==> src/rtl/prediction_validation_queue.sv <==
// Branch prediction finalisation with an in-order validation queue.
// Predictions are registered out, queued, and checked against resolved next PCs.
module prediction_validation_queue #(
  parameter int ADDR_W      = 32,
  parameter int DEPTH       = 8,
  parameter int CNT_W       = 16,
  parameter bit GATE_ON_HIT = 1'b1
) (
  input  logic                    clk,
  input  logic                    reset,
  input  logic                    pred_valid,
  input  logic [ADDR_W-1:0]       pc,
  input  logic                    gskew_prediction,
  input  logic                    hit,
  input  logic [ADDR_W-1:0]       btb_target,
  output logic                    pred_ready,
  output logic                    final_valid,
  output logic                    final_prediction,
  output logic [ADDR_W-1:0]       final_target,
  input  logic                    resolve_valid,
  input  logic [ADDR_W-1:0]       resolve_next_pc,
  output logic                    mispredict,
  output logic [ADDR_W-1:0]       redirect_pc,
  output logic [CNT_W-1:0]        correct_count,
  output logic [CNT_W-1:0]        mispredict_count,
  output logic [$clog2(DEPTH):0]  occupancy,
  output logic                    resolve_error
);

  localparam int IDX_W = $clog2(DEPTH);
  localparam int PTR_W = IDX_W + 1;
  localparam logic [CNT_W-1:0] CNT_MAX = {CNT_W{1'b1}};

  logic [ADDR_W-1:0] mem [DEPTH];
  logic [PTR_W-1:0]  wr_ptr;
  logic [PTR_W-1:0]  rd_ptr;

  logic [ADDR_W-1:0] fall_pc;
  logic [ADDR_W-1:0] next_pc;
  logic [ADDR_W-1:0] head_pc;
  logic              taken;
  logic              full;
  logic              empty;
  logic              accept;
  logic              do_resolve;
  logic              mis;
  logic              push;

  assign fall_pc = pc + ADDR_W'(4);

  // Direction and target selection; both modes yield the same decision,
  // mode 0 only differs in where the target source is chosen.
  generate
    if (GATE_ON_HIT) begin : g_gate
      assign taken   = gskew_prediction & hit;
      assign next_pc = taken ? btb_target : fall_pc;
    end else begin : g_sel
      logic [ADDR_W-1:0] taken_pc;
      assign taken_pc = hit ? btb_target : fall_pc;
      assign taken    = gskew_prediction & hit;
      assign next_pc  = gskew_prediction ? taken_pc : fall_pc;
    end
  endgenerate

  assign empty = (wr_ptr == rd_ptr);
  assign full  = (wr_ptr[IDX_W] != rd_ptr[IDX_W]) &&
                 (wr_ptr[IDX_W-1:0] == rd_ptr[IDX_W-1:0]);

  assign occupancy  = wr_ptr - rd_ptr;
  assign pred_ready = ~full;

  assign accept     = pred_valid & pred_ready;
  assign do_resolve = resolve_valid & ~empty;
  assign head_pc    = mem[rd_ptr[IDX_W-1:0]];
  assign mis        = do_resolve & (head_pc != resolve_next_pc);
  // A mispredicting resolve discards any same-cycle (younger) prediction.
  assign push       = accept & ~mis;

  // Queue storage; contents are only meaningful between the pointers.
  always_ff @(posedge clk) begin
    if (push) begin
      mem[wr_ptr[IDX_W-1:0]] <= next_pc;
    end
  end

  // Pointers, registered prediction/resolve outputs and statistics.
  always_ff @(posedge clk) begin
    if (reset) begin
      wr_ptr           <= '0;
      rd_ptr           <= '0;
      final_valid      <= 1'b0;
      final_prediction <= 1'b0;
      final_target     <= '0;
      mispredict       <= 1'b0;
      redirect_pc      <= '0;
      correct_count    <= '0;
      mispredict_count <= '0;
      resolve_error    <= 1'b0;
    end else begin
      final_valid <= push;
      mispredict  <= mis;

      if (push) begin
        wr_ptr           <= wr_ptr + PTR_W'(1);
        final_prediction <= taken;
        final_target     <= next_pc;
      end

      if (mis) begin
        rd_ptr      <= wr_ptr;
        redirect_pc <= resolve_next_pc;
        if (mispredict_count != CNT_MAX) begin
          mispredict_count <= mispredict_count + CNT_W'(1);
        end
      end else if (do_resolve) begin
        rd_ptr <= rd_ptr + PTR_W'(1);
        if (correct_count != CNT_MAX) begin
          correct_count <= correct_count + CNT_W'(1);
        end
      end

      if (resolve_valid && empty) begin
        resolve_error <= 1'b1;
      end
    end
  end

endmodule

==> config.mk <==
export PLATFORM = asap7
export DESIGN_NAME = prediction_validation_queue
export DESIGN_NICKNAME = d
export VERILOG_FILES = /design/src/rtl/prediction_validation_queue.sv
export SDC_FILE = /design/constraint.sdc
export NUM_CORES = 1
export LEC_CHECK = 0
export BUFFER_PORTS_ARGS = -buffer_cell BUFx4_ASAP7_75t_R
export CAP_MARGIN = 20
export CORE_MARGIN = 1.5
export CORE_UTILIZATION = 55
export CORNER = TC
export CTS_CLUSTER_SIZE = 25
export DETAILED_ROUTE_END_ITERATION = 6
export HOLD_SLACK_MARGIN = 6.0
export PLACE_DENSITY = 0.79
export SLEW_MARGIN = 20
export SYNTH_ARGS = -nofsm -noshare
export SYNTH_HDL_FRONTEND = slang
export SYNTH_SLANG_ARGS = --single-unit
export TNS_END_PERCENT = 5
==> constraint.sdc <==
# times in ps, capacitances in fF
create_clock -name clk -period 600 [get_ports clk]
set_input_delay 90 -clock clk [delete_from_list [all_inputs] [get_ports clk]]
set_output_delay 90 -clock clk [all_outputs]
set_load 10 [all_outputs]
* Word level (Yosys, flattened, before mapping)
Memories as Yosys holds them, arrays and structs flattened. A register that Yosys moved wholly into a read port is not among the register bits.
Cells that the tools add are included.
** Word-level totals
- Memory bits (writable) :: 256
- Input port bits :: 102
- Flip-flop bits (word level) :: 108
- Output and inout bits :: 105
- Memories kept :: 1
** Memory list
- mem :: depth 8, width 32, rd ports 1, clocked after memory_dff 1, write ports 1, line 34 : logic [ADDR_W-1:0] mem [DEPTH];
** Operators by class
- Muxes and demuxes :: 7
- Reductions and logical operators :: 5
- Add/subtract/negate cells :: 6
- Bitwise gates (word level) :: 8
- Equal/unequal tests :: 6
** Operator list (number)
- adder 16 x 1 -> 16 bit, second input constant :: 2
- adder 32 x 3 -> 32 bit, second input constant :: 1
- 2-to-1 mux 32 bit :: 1
- != test 16 bit, second input constant :: 2
- != test 32 bit :: 1
- adder 4 x 1 -> 4 bit, second input constant :: 2
- 2-to-1 mux 4 bit :: 2
- 2-to-1 mux 3 bit :: 2
- bitwise AND 1 bit :: 5
- equality test 4 bit :: 1
- subtractor 4 bit :: 1
- equality test 3 bit :: 1
- NOT 1 bit :: 3
- AND reduction 3 bit :: 1
- logical AND 1 bit :: 2
- 2-to-1 mux 1 bit :: 2
- AND reduction 2 bit :: 1
- nonzero test 2 bit :: 1
- != test 1 bit :: 1

* Longest topological paths before layout
Gate-level depths: netlist (run 1).
- Depth in word-level cells :: 8
- Gate-level depth with buffers :: 16
- Mapped depth without buffers :: 10

* Worst setup path after synthesis (run 1)
OpenSTA, ideal clock, no wires.
- Path type :: reg2reg
- Start :: reg with a tool-made name
- End :: mem mem[3][7]
- Setup time :: 19.2 ps
- Arrival :: 470.6 ps
- Stages on the path, launching flop included :: 15
- Data required time :: 580.8 ps
- Period minus slack after synthesis :: 489.8 ps
- Path slack :: 110.2 ps
- Cells stage by stage :: DFFHQNx1 BUFx6f BUFx4f OA211x2 OR3x1 NAND3x1 AND4x1 AND5x1 AND5x1 BUFx6f OA21x2 BUFx6f BUFx3 AND3x1 AO21x2
** RTL lines (line)
- to (decl) :: 34

==> results of run 1 <==
## state kept, by name, summed over array words and instances (netlist names), named ones only
signal	flops
correct_count	16
final_prediction	1
final_target	32
final_valid	1
mem	256
mispredict	1
mispredict_count	16
rd_ptr	4
redirect_pc	32
resolve_error	1
wr_ptr	4
## layout by cell type (no fill, tap or decap), types with 22 or more instances in the layout
master	n
DFFHQNx1	364
INVx1	269
NAND2x1	250
BUFx4	206
AO21x1	186
AND3x1	179
OA211x2	122
OA21x2	118
NOR2x1	88
AO21x2	85
OAI21x1	56
OR3x1	48
AND2x2	40
BUFx3	37
AND4x1	35
AOI21x1	34
XOR2x2	24
BUFx6f	22
## per-stage QoR
stage | cell area [µm²] | power, µW | worst slack, ps | cells | hold slack (ps)
after global placement | 292 | 2250 | 36.8 | 2468 | 53.6
after detailed placement | 292 | 2260 | 34.6 | 2468 | 53.9
final | 300 | 2770 | 25.3 | 2504 | 22.8
after floorplan | 274 | 2080 | 110 | 2219 | 51.0
after global routing | 300 | 2840 | 14.9 | 2504 | 20.4
after CTS | 300 | 2760 | 24.9 | 2503 | 20.9
## worst reg2reg max path: cells and delay by family (launching register included)
family	cells	stage delay (ps)
compound gates	5	154
flops	1	78
simple gates	5	171
buf+inv	4	161
## cell families (layout without fill, tap and decap cells)
group	Yosys count	in the layout	synth area share
and+or+nand+nor	702	703	0.233
AOI/OAI and AO/OA	653	653	0.253
DFF	367	367	0.391
adders and majority gates	2	2	0.00149
buffers and inverters	453	573	0.0968
xor gates and xnor gates	42	42	0.0246
## final timing paths
check	endpoint	slack, ps
worst max-delay path	mem[2][8]	25
worst min-delay path	mispredict_count[15]	23
worst max register to register	mem[2][8]	25
worst min register to register	mem[2][28]	54
## cells in the mapped netlist, types with 48 or more instances
master	n
OR3x1	48
OA211x2	122
AND3x1	179
AO21x2	85
NOR2x1	88
BUFx2	128
OAI21x1	56
OA21x2	118
INVx1	270
NAND2x1	250
DFFHQNx1	367
AO21x1	186
## routing by layer
layer / routed length [µm] / share of wire
M4: 1140 / 0.16
M3: 3150 / 0.45
M6: 15 / 0.0021
M5: 189 / 0.027
M2: 2490 / 0.36
M7: 0 / 0
## power breakdown
part	internal [µW]	total [µW]	switching, µW	leakage (µW)
sequential	1050	1180	130	0.0818
combinational	502	1070	563	0.196
clock	271	525	254	0.0123
## layout make-up
type | instances | area [µm²]
clock inverters | 4 | 0.365
well taps | 164 | 4.78
clock buffers | 31 | 7.74
multi-input cells | 1400 | 140
inverters | 272 | 11.9
flip-flops and latches | 367 | 107
repair buffers | 266 | 27.9
fillers | 2473 | 192
==> metrics.log, run 1 <==
INFO  metric outcome = complete, no violations
INFO  metric grt_max_degree = 81
INFO  metric core_area = 493 µm²
INFO  metric cts_made_buffers = 20
INFO  metric finalMaxSlewViolations = 0
INFO  metric tritoncts = built
INFO  metric die-area = 640 µm²
INFO  metric route.antenna.remaining_nets = 0
INFO  metric unrepaired_setup_endpoints_after_global_routing = no
INFO  metric m2_usage = 0.300
INFO  metric grtUsagem4 = 0.0480
INFO  metric clk_pin_slew = about 19 ps
INFO  metric grt_pass1_vias = approximately 18000
INFO  metric critical_path_arrival = 656 ps
INFO  metric number_of_maximum_capacitance_violations = 0
INFO  metric drt-vias-per-instance = 8.18
INFO  metric post_drt_wl_per_cell = 2.79 µm
INFO  metric grt_use_m3 = 0.243
INFO  metric timing.setup.tns = 0 ps
INFO  metric drive_above_1_share = 0.315
INFO  metric synth_async_sr_flop_share = 0
INFO  metric initial_core_util = 0.556
INFO  metric io_buffer_count = 206
INFO  metric chipHeight = 25.3 µm
INFO  metric min_period = around 570 ps
INFO  metric critical-path-top-delay-family = simple AND/OR/NAND/NOR gates
INFO  metric period_share = 0.958
INFO  metric synth.avg_cell_area = 0.123 µm²
INFO  metric holdBufCountCts = 0
INFO  metric worstHoldPathCells = 2
INFO  metric clkLatencyLatePin = 93 ps
INFO  metric total_of_warnings_raised_by_yosys = 1
INFO  metric critical_path.max_fanout = 25
INFO  metric first_pass_iters = 4
INFO  metric remaining_drc_errors = 0
INFO  metric timing_worst_slew_pin_value = around 220 ps
INFO  metric detailedRoute.firstIterationViolations = between 500 and 600
INFO  metric crit_required = a little under 700 ps
INFO  metric timing_hold_violations_final = 0
INFO  metric utilization = 0.609
INFO  metric largest_vdd_supply_drop = 0.00307 V
INFO  metric power.static_leakage = between 0.2 and 0.3 µW
INFO  metric setup_viol = 0
INFO  metric timing.critical_path.cells = BUFx6f, BUFx6f, AND2x2, AO211x2, OA211x2, OAI21x1, AND4x1, AND4x1, AND5x1, BUFx3, OA211x2, BUFx3, NOR2x1, AO21x1
INFO  metric maxClockFrequency = 1.74 GHz
INFO  metric worst-r2r-cell-count = 14
INFO  metric cp_slowest_stage_delay = about 78 ps
INFO  metric ys_seq_elements = 367
INFO  metric grt_busiest_layer = M2
INFO  metric share_of_the_synthesized_area_in_the_top_cell_type = 0.391
INFO  metric num_vias = 20500
INFO  metric ys.flop_type = DFFHQNx1
INFO  metric final.setup_skew = 11.0 ps
INFO  metric grt-ovfl-total = 0
INFO  metric n_antenna_cell = 0
INFO  metric synth_cells = 2219
INFO  metric chipWidth = 25.3 µm
INFO  metric postCtsResizedCells = 0
INFO  metric worst_hold_startpoint = reset
INFO  metric powerDensity = 9240 mW/mm²
INFO  metric synth.top_cells.by_area = DFFHQNx1, NAND2x1, AO21x1
INFO  metric fraction_of_the_yosys_area_taken_by_sequential_cells = 0.391
INFO  metric endpoint_class_of_the_critical_path = flip-flop
INFO  metric htreeDepth = 1
INFO  metric clk_tree_root_cell = BUFx8
INFO  metric synth_cell_type_count = 38
INFO  metric floorplan.rows = roughly 80
INFO  metric slew_headroom = 0.328
INFO  metric synth.net_count = 2323
INFO  metric cts_setup_buffers = 0
INFO  metric boundaryPins = 207
INFO  metric timing.critical_path.from_type = flip-flop
INFO  metric grt_pass1_wl = 10400 µm
INFO  metric critical_path_buf_inv_count = 4
INFO  metric cp.depth = 14
INFO  metric fin_nets = between 2000 and 2500
INFO  metric clock_sink_count = 367
INFO  metric grt.total_usage = 0.126
INFO  metric timing.setup.critical_path_class = reg -> reg
INFO  metric syn-cell-area = roughly 270 µm²
INFO  metric detailedPlacementHpwl = about 5000 µm
INFO  metric synthToLayoutAreaGrowth = 9.66%
INFO  metric place.gp.congestion = 0.640
INFO  metric synthDominantAreaCellType = DFFHQNx1
INFO  metric ctsLongestPathBuffers = 3
INFO  metric wl = 6980 µm
INFO  metric cp_slowest_cell = DFFHQNx3
INFO  metric hp-class = in -> reg
(Power assumes the default switching activity.)
==> inputs of run 2 (changes only) <==
--- a/config.mk
+++ b/config.mk
@@ -5,15 +5,16 @@
 export SDC_FILE = /design/constraint.sdc
 export NUM_CORES = 1
 export LEC_CHECK = 0
+export ABC_AREA = 1
 export BUFFER_PORTS_ARGS = -buffer_cell BUFx4_ASAP7_75t_R
 export CAP_MARGIN = 20
 export CORE_MARGIN = 1.5
-export CORE_UTILIZATION = 55
+export CORE_UTILIZATION = 45
 export CORNER = TC
 export CTS_CLUSTER_SIZE = 25
 export DETAILED_ROUTE_END_ITERATION = 6
 export HOLD_SLACK_MARGIN = 6.0
-export PLACE_DENSITY = 0.79
+export PLACE_DENSITY = 0.66
 export SLEW_MARGIN = 20
 export SYNTH_ARGS = -nofsm -noshare
 export SYNTH_HDL_FRONTEND = slang
==> metrics.log, run 2 <==
INFO  metric cp_slowest_cell = DFFHQNx3
INFO  metric num_vias = 26600 (+30%)
INFO  metric synthDominantAreaCellType = DFFHQNx1
INFO  metric grt-ovfl-total = 0 (unchanged)
INFO  metric setup_viol = 0 (unchanged)
INFO  metric largest_reg_flops = 256 (unchanged)
INFO  metric ys_seq_elements = 367 (unchanged)
INFO  metric endpoint_class_of_the_critical_path = flip-flop
INFO  metric synth.avg_cell_area = 0.120 µm² (-2.5%)
INFO  metric chipWidth = 32.5 µm (+29%)
INFO  metric cts_made_buffers = 23 (+15%)
INFO  metric synth_cells = 3263 (+47%)
INFO  metric finalMaxSlewViolations = 0 (unchanged)
INFO  metric first_pass_iters = 6 (+2)
INFO  metric critical_path.max_fanout = 52 (+110%)
INFO  metric seq_power_share = 0.407 (-0.019)
INFO  metric synthToLayoutAreaGrowth = 5.73%
INFO  metric drt-vias-per-instance = 7.39 (-9.7%)
INFO  metric holdBufCountCts = 0 (unchanged)
INFO  metric hp-class = in -> reg
INFO  metric number_of_maximum_capacitance_violations = 0 (unchanged)
INFO  metric postCtsResizedCells = 0 (unchanged)
INFO  metric share_of_the_synthesized_area_in_the_top_cell_type = 0.273 (-0.118)
INFO  metric timing_worst_slew_pin_value = 254 ps (+38.5 ps)
INFO  metric n_antenna_cell = 0 (unchanged)
INFO  metric ys_top_cells_by_count = NAND2x1, OAI21x1, INVx1
INFO  metric htreeDepth = 1 (unchanged)
INFO  metric cts_setup_buffers = 0 (unchanged)
INFO  metric outcome = complete, no violations
INFO  metric powerDensity = 5960 mW/mm² (-36%)
INFO  metric power_switching_share = 0.380 (+0.0382)
INFO  metric tritoncts = built
INFO  metric worstHoldPathCells = 3 (+1)
INFO  metric comb_power_share = 0.363 (-0.021)
INFO  metric fin_nets = 3416 (+41%)
INFO  metric clk_pin_slew = 17 ps (-2 ps)
INFO  metric syn-cell-area = 392 µm² (+43%)
INFO  metric timing.setup.critical_path_class = reg -> reg
INFO  metric die-area = 0.00106 mm² (+65%)
INFO  metric min_period = 587 ps (+12.6 ps)
INFO  metric timing.critical_path.cells = INVx5, BUFx24, OAI21x1, NOR2x1, OAI21x1, NAND3x1, NAND2x1, NAND2x1, NOR2x1, NAND2x1, NOR2x1, NAND2x1, AOI21x1, BUFx6f, NAND3x1, NAND2x1
INFO  metric worst-r2r-setup-slack = 13 ps (-13 ps)
INFO  metric whs_endpoint = redirect_pc[19]
INFO  metric initial_core_util = 0.456 (-0.0993)
INFO  metric drive_above_1_share = 0.139 (-0.177)
INFO  metric place_ws = 64.0 ps (+29.4 ps)
INFO  metric timing.critical_path.from_type = flip-flop
INFO  metric period_share = 0.979 (+0.0210)
INFO  metric ys.flop_type = DFFHQNx1
INFO  metric final.setup_skew = 10.9 ps (-0.0924 ps)
INFO  metric utilization = 0.483 (-0.127)
INFO  metric clk_tree_root_cell = BUFx8
INFO  metric crit_required = 683 ps (about the same)
INFO  metric route.antenna.remaining_nets = 0 (unchanged)
INFO  metric grt_pass1_vias = 22900 (+24%)
INFO  metric floorplan.rows = 108 (+32%)
INFO  metric worst-r2r-cell-count = 16 (+2)
INFO  metric boundaryPins = 207 (unchanged)
INFO  metric final_common_cell = NAND2x1
INFO  metric power.static_leakage = 0.356 µW (+23%)
INFO  metric grt_pass1_wl = 13600 µm (+31%)
INFO  metric slew_headroom = 0.208 (-0.120)
INFO  metric timing_hold_violations_final = 0 (unchanged)
INFO  metric chipHeight = 32.5 µm (+29%)
INFO  metric switching_power = 939 µW (-0.92%)
INFO  metric grt.total_usage = 0.101 (-0.0251)
INFO  metric detailedRoute.firstIterationViolations = 351 (-34%)
INFO  metric clkLatencyLatePin = 95 ps (+2 ps)
INFO  metric ctsLongestPathBuffers = 3 (unchanged)
INFO  metric io_buffer_count = 206 (unchanged)
INFO  metric grt_max_degree = 58 (-28%)
INFO  metric most_instantiated_library_cell_after_synthesis = NAND2x1
INFO  metric synth_cell_type_count = 35 (-7.9%)
INFO  metric share_clk_of_total_power = 0.230 (+0.041)
INFO  metric critical_path_arrival = 670 ps (+14 ps)
INFO  metric maxClockFrequency = 1.70 GHz (-2.1%)
INFO  metric cell_internal_pwr = 1530 µW (-16%)
INFO  metric unrepaired_setup_endpoints_after_global_routing = no
INFO  metric synth.top_cells.by_area = DFFHQNx1, OAI21x1, NAND3x1
INFO  metric final.fill_count = 4505 (+82%)
INFO  metric clock_sink_count = 367 (unchanged)
INFO  metric fraction_of_the_yosys_area_taken_by_sequential_cells = 0.273 (-0.118)
INFO  metric cp_slowest_stage_delay = 88 ps (+10 ps)
INFO  metric synth.net_count = 3367 (+45%)
INFO  metric cp_common_cell = NAND2x1
INFO  metric core_area = 860 µm² (+75%)
INFO  metric post_drt_wl_per_cell = 2.53 µm (-9.2%)
INFO  metric remaining_drc_errors = 0 (unchanged)
INFO  metric largest_vdd_supply_drop = 0.00272 V (-11%)
INFO  metric timing.setup.tns = 0 ps (unchanged)
INFO  metric total_of_warnings_raised_by_yosys = 1 (unchanged)
INFO  metric place.gp.congestion = 0.564 (-12%)
INFO  metric layout_common_cells = NAND2x1, OAI21x1, INVx1
INFO  metric worst_hold_startpoint = resolve_next_pc[19]
INFO  metric detailedPlacementHpwl = 6380 µm (+28%)
INFO  metric reg2reg_end = mem[4][23]
INFO  metric final.setup.worst_slack = 12.7 ps (-12.6 ps)
INFO  metric synth_async_sr_flop_share = 0 (unchanged)
INFO  metric wl = 9110 µm (+30%)
-- run 2: worst max-delay path by stage --
| stage | startpoint | to | slack (ps) |
|---|---|---|---|
| 2_1_floorplan | wr_ptr[0] | final_target[27] | 155 |
| 3_3_place_gp | flip-flop | mem[7][11] | 65 |
| 3_5_place_dp | flip-flop | mem[3][11] | 64 |
| 4_1_cts | flip-flop | mem[3][18] | 63 |
| 5_1_grt | flip-flop | mem[5][24] | 8 |
| 6_report | flip-flop | mem[4][23] | 13 |
-- run 2: power groups by stage --
stage / sequential (µW) / combinational [µW] / clock [µW]
final: 1010 / 898 / 568
after CTS: 1010 / 899 / 573
after floorplan: 1030 / 792 / 0
after global placement: 1030 / 895 / 0
after global routing: 1010 / 940 / 592
after detailed placement: 1030 / 897 / 0
-- run 2: final cells by class --
type	count	area, µm²	share of cell area
clock buffer	32	8.16	0.0197
clock inverter	8	0.758	0.00183
inverter	491	21.7	0.0523
multi-input combinational	2138	238	0.573
sequential	367	107	0.258
tap	271	7.90	0.0190
timing repair buffer	291	31.5	0.0759
-- run 2: cell families after synthesis --
logic type / after synthesis / synth area share
buffers and inverters: 758 / 0.121
DFF: 367 / 0.273
AOI/OAI and AO/OA: 829 / 0.241
adders and majority gates: 2 / 0.00104
and+or+nand+nor: 1232 / 0.334
xor gates and xnor gates: 75 / 0.0307
-- run 2: worst max-delay path, delay by kind of cell, from the launching register on --
family	cells	cell delay, ps
AND/OR/NAND/NOR	10	221
buffers and inverters	3	108
AO/OA/AOI/OAI	3	62
flip-flops	1	88
-- run 2: stage by stage --
stage | instances | area [µm²] | total power, µW | hold slack [ps]
after global routing | 3598 | 415 | 2550 | 24.7
after CTS | 3596 | 414 | 2480 | 22.9
after detailed placement | 3556 | 405 | 1930 | 53.2
final | 3598 | 415 | 2470 | 29.6
after global placement | 3556 | 405 | 1930 | 52.6
after floorplan | 3263 | 392 | 1820 | 51.4
-- run 2: layer usage --
| layer | GRT usage | up-vias | wire, µm |
|---|---|---|---|
| M3 | 0.193 | 1341 | 4200 |
| M4 | 0.0280 | 125 | 934 |
| M2 | 0.260 | 14700 | 3870 |
| M1 | - | 10400 | - |
| M5 | 0.00898 | 0 | 113 |
| M6 | 0 | 0 | 0 |
| M7 | 0 | - | 0 |
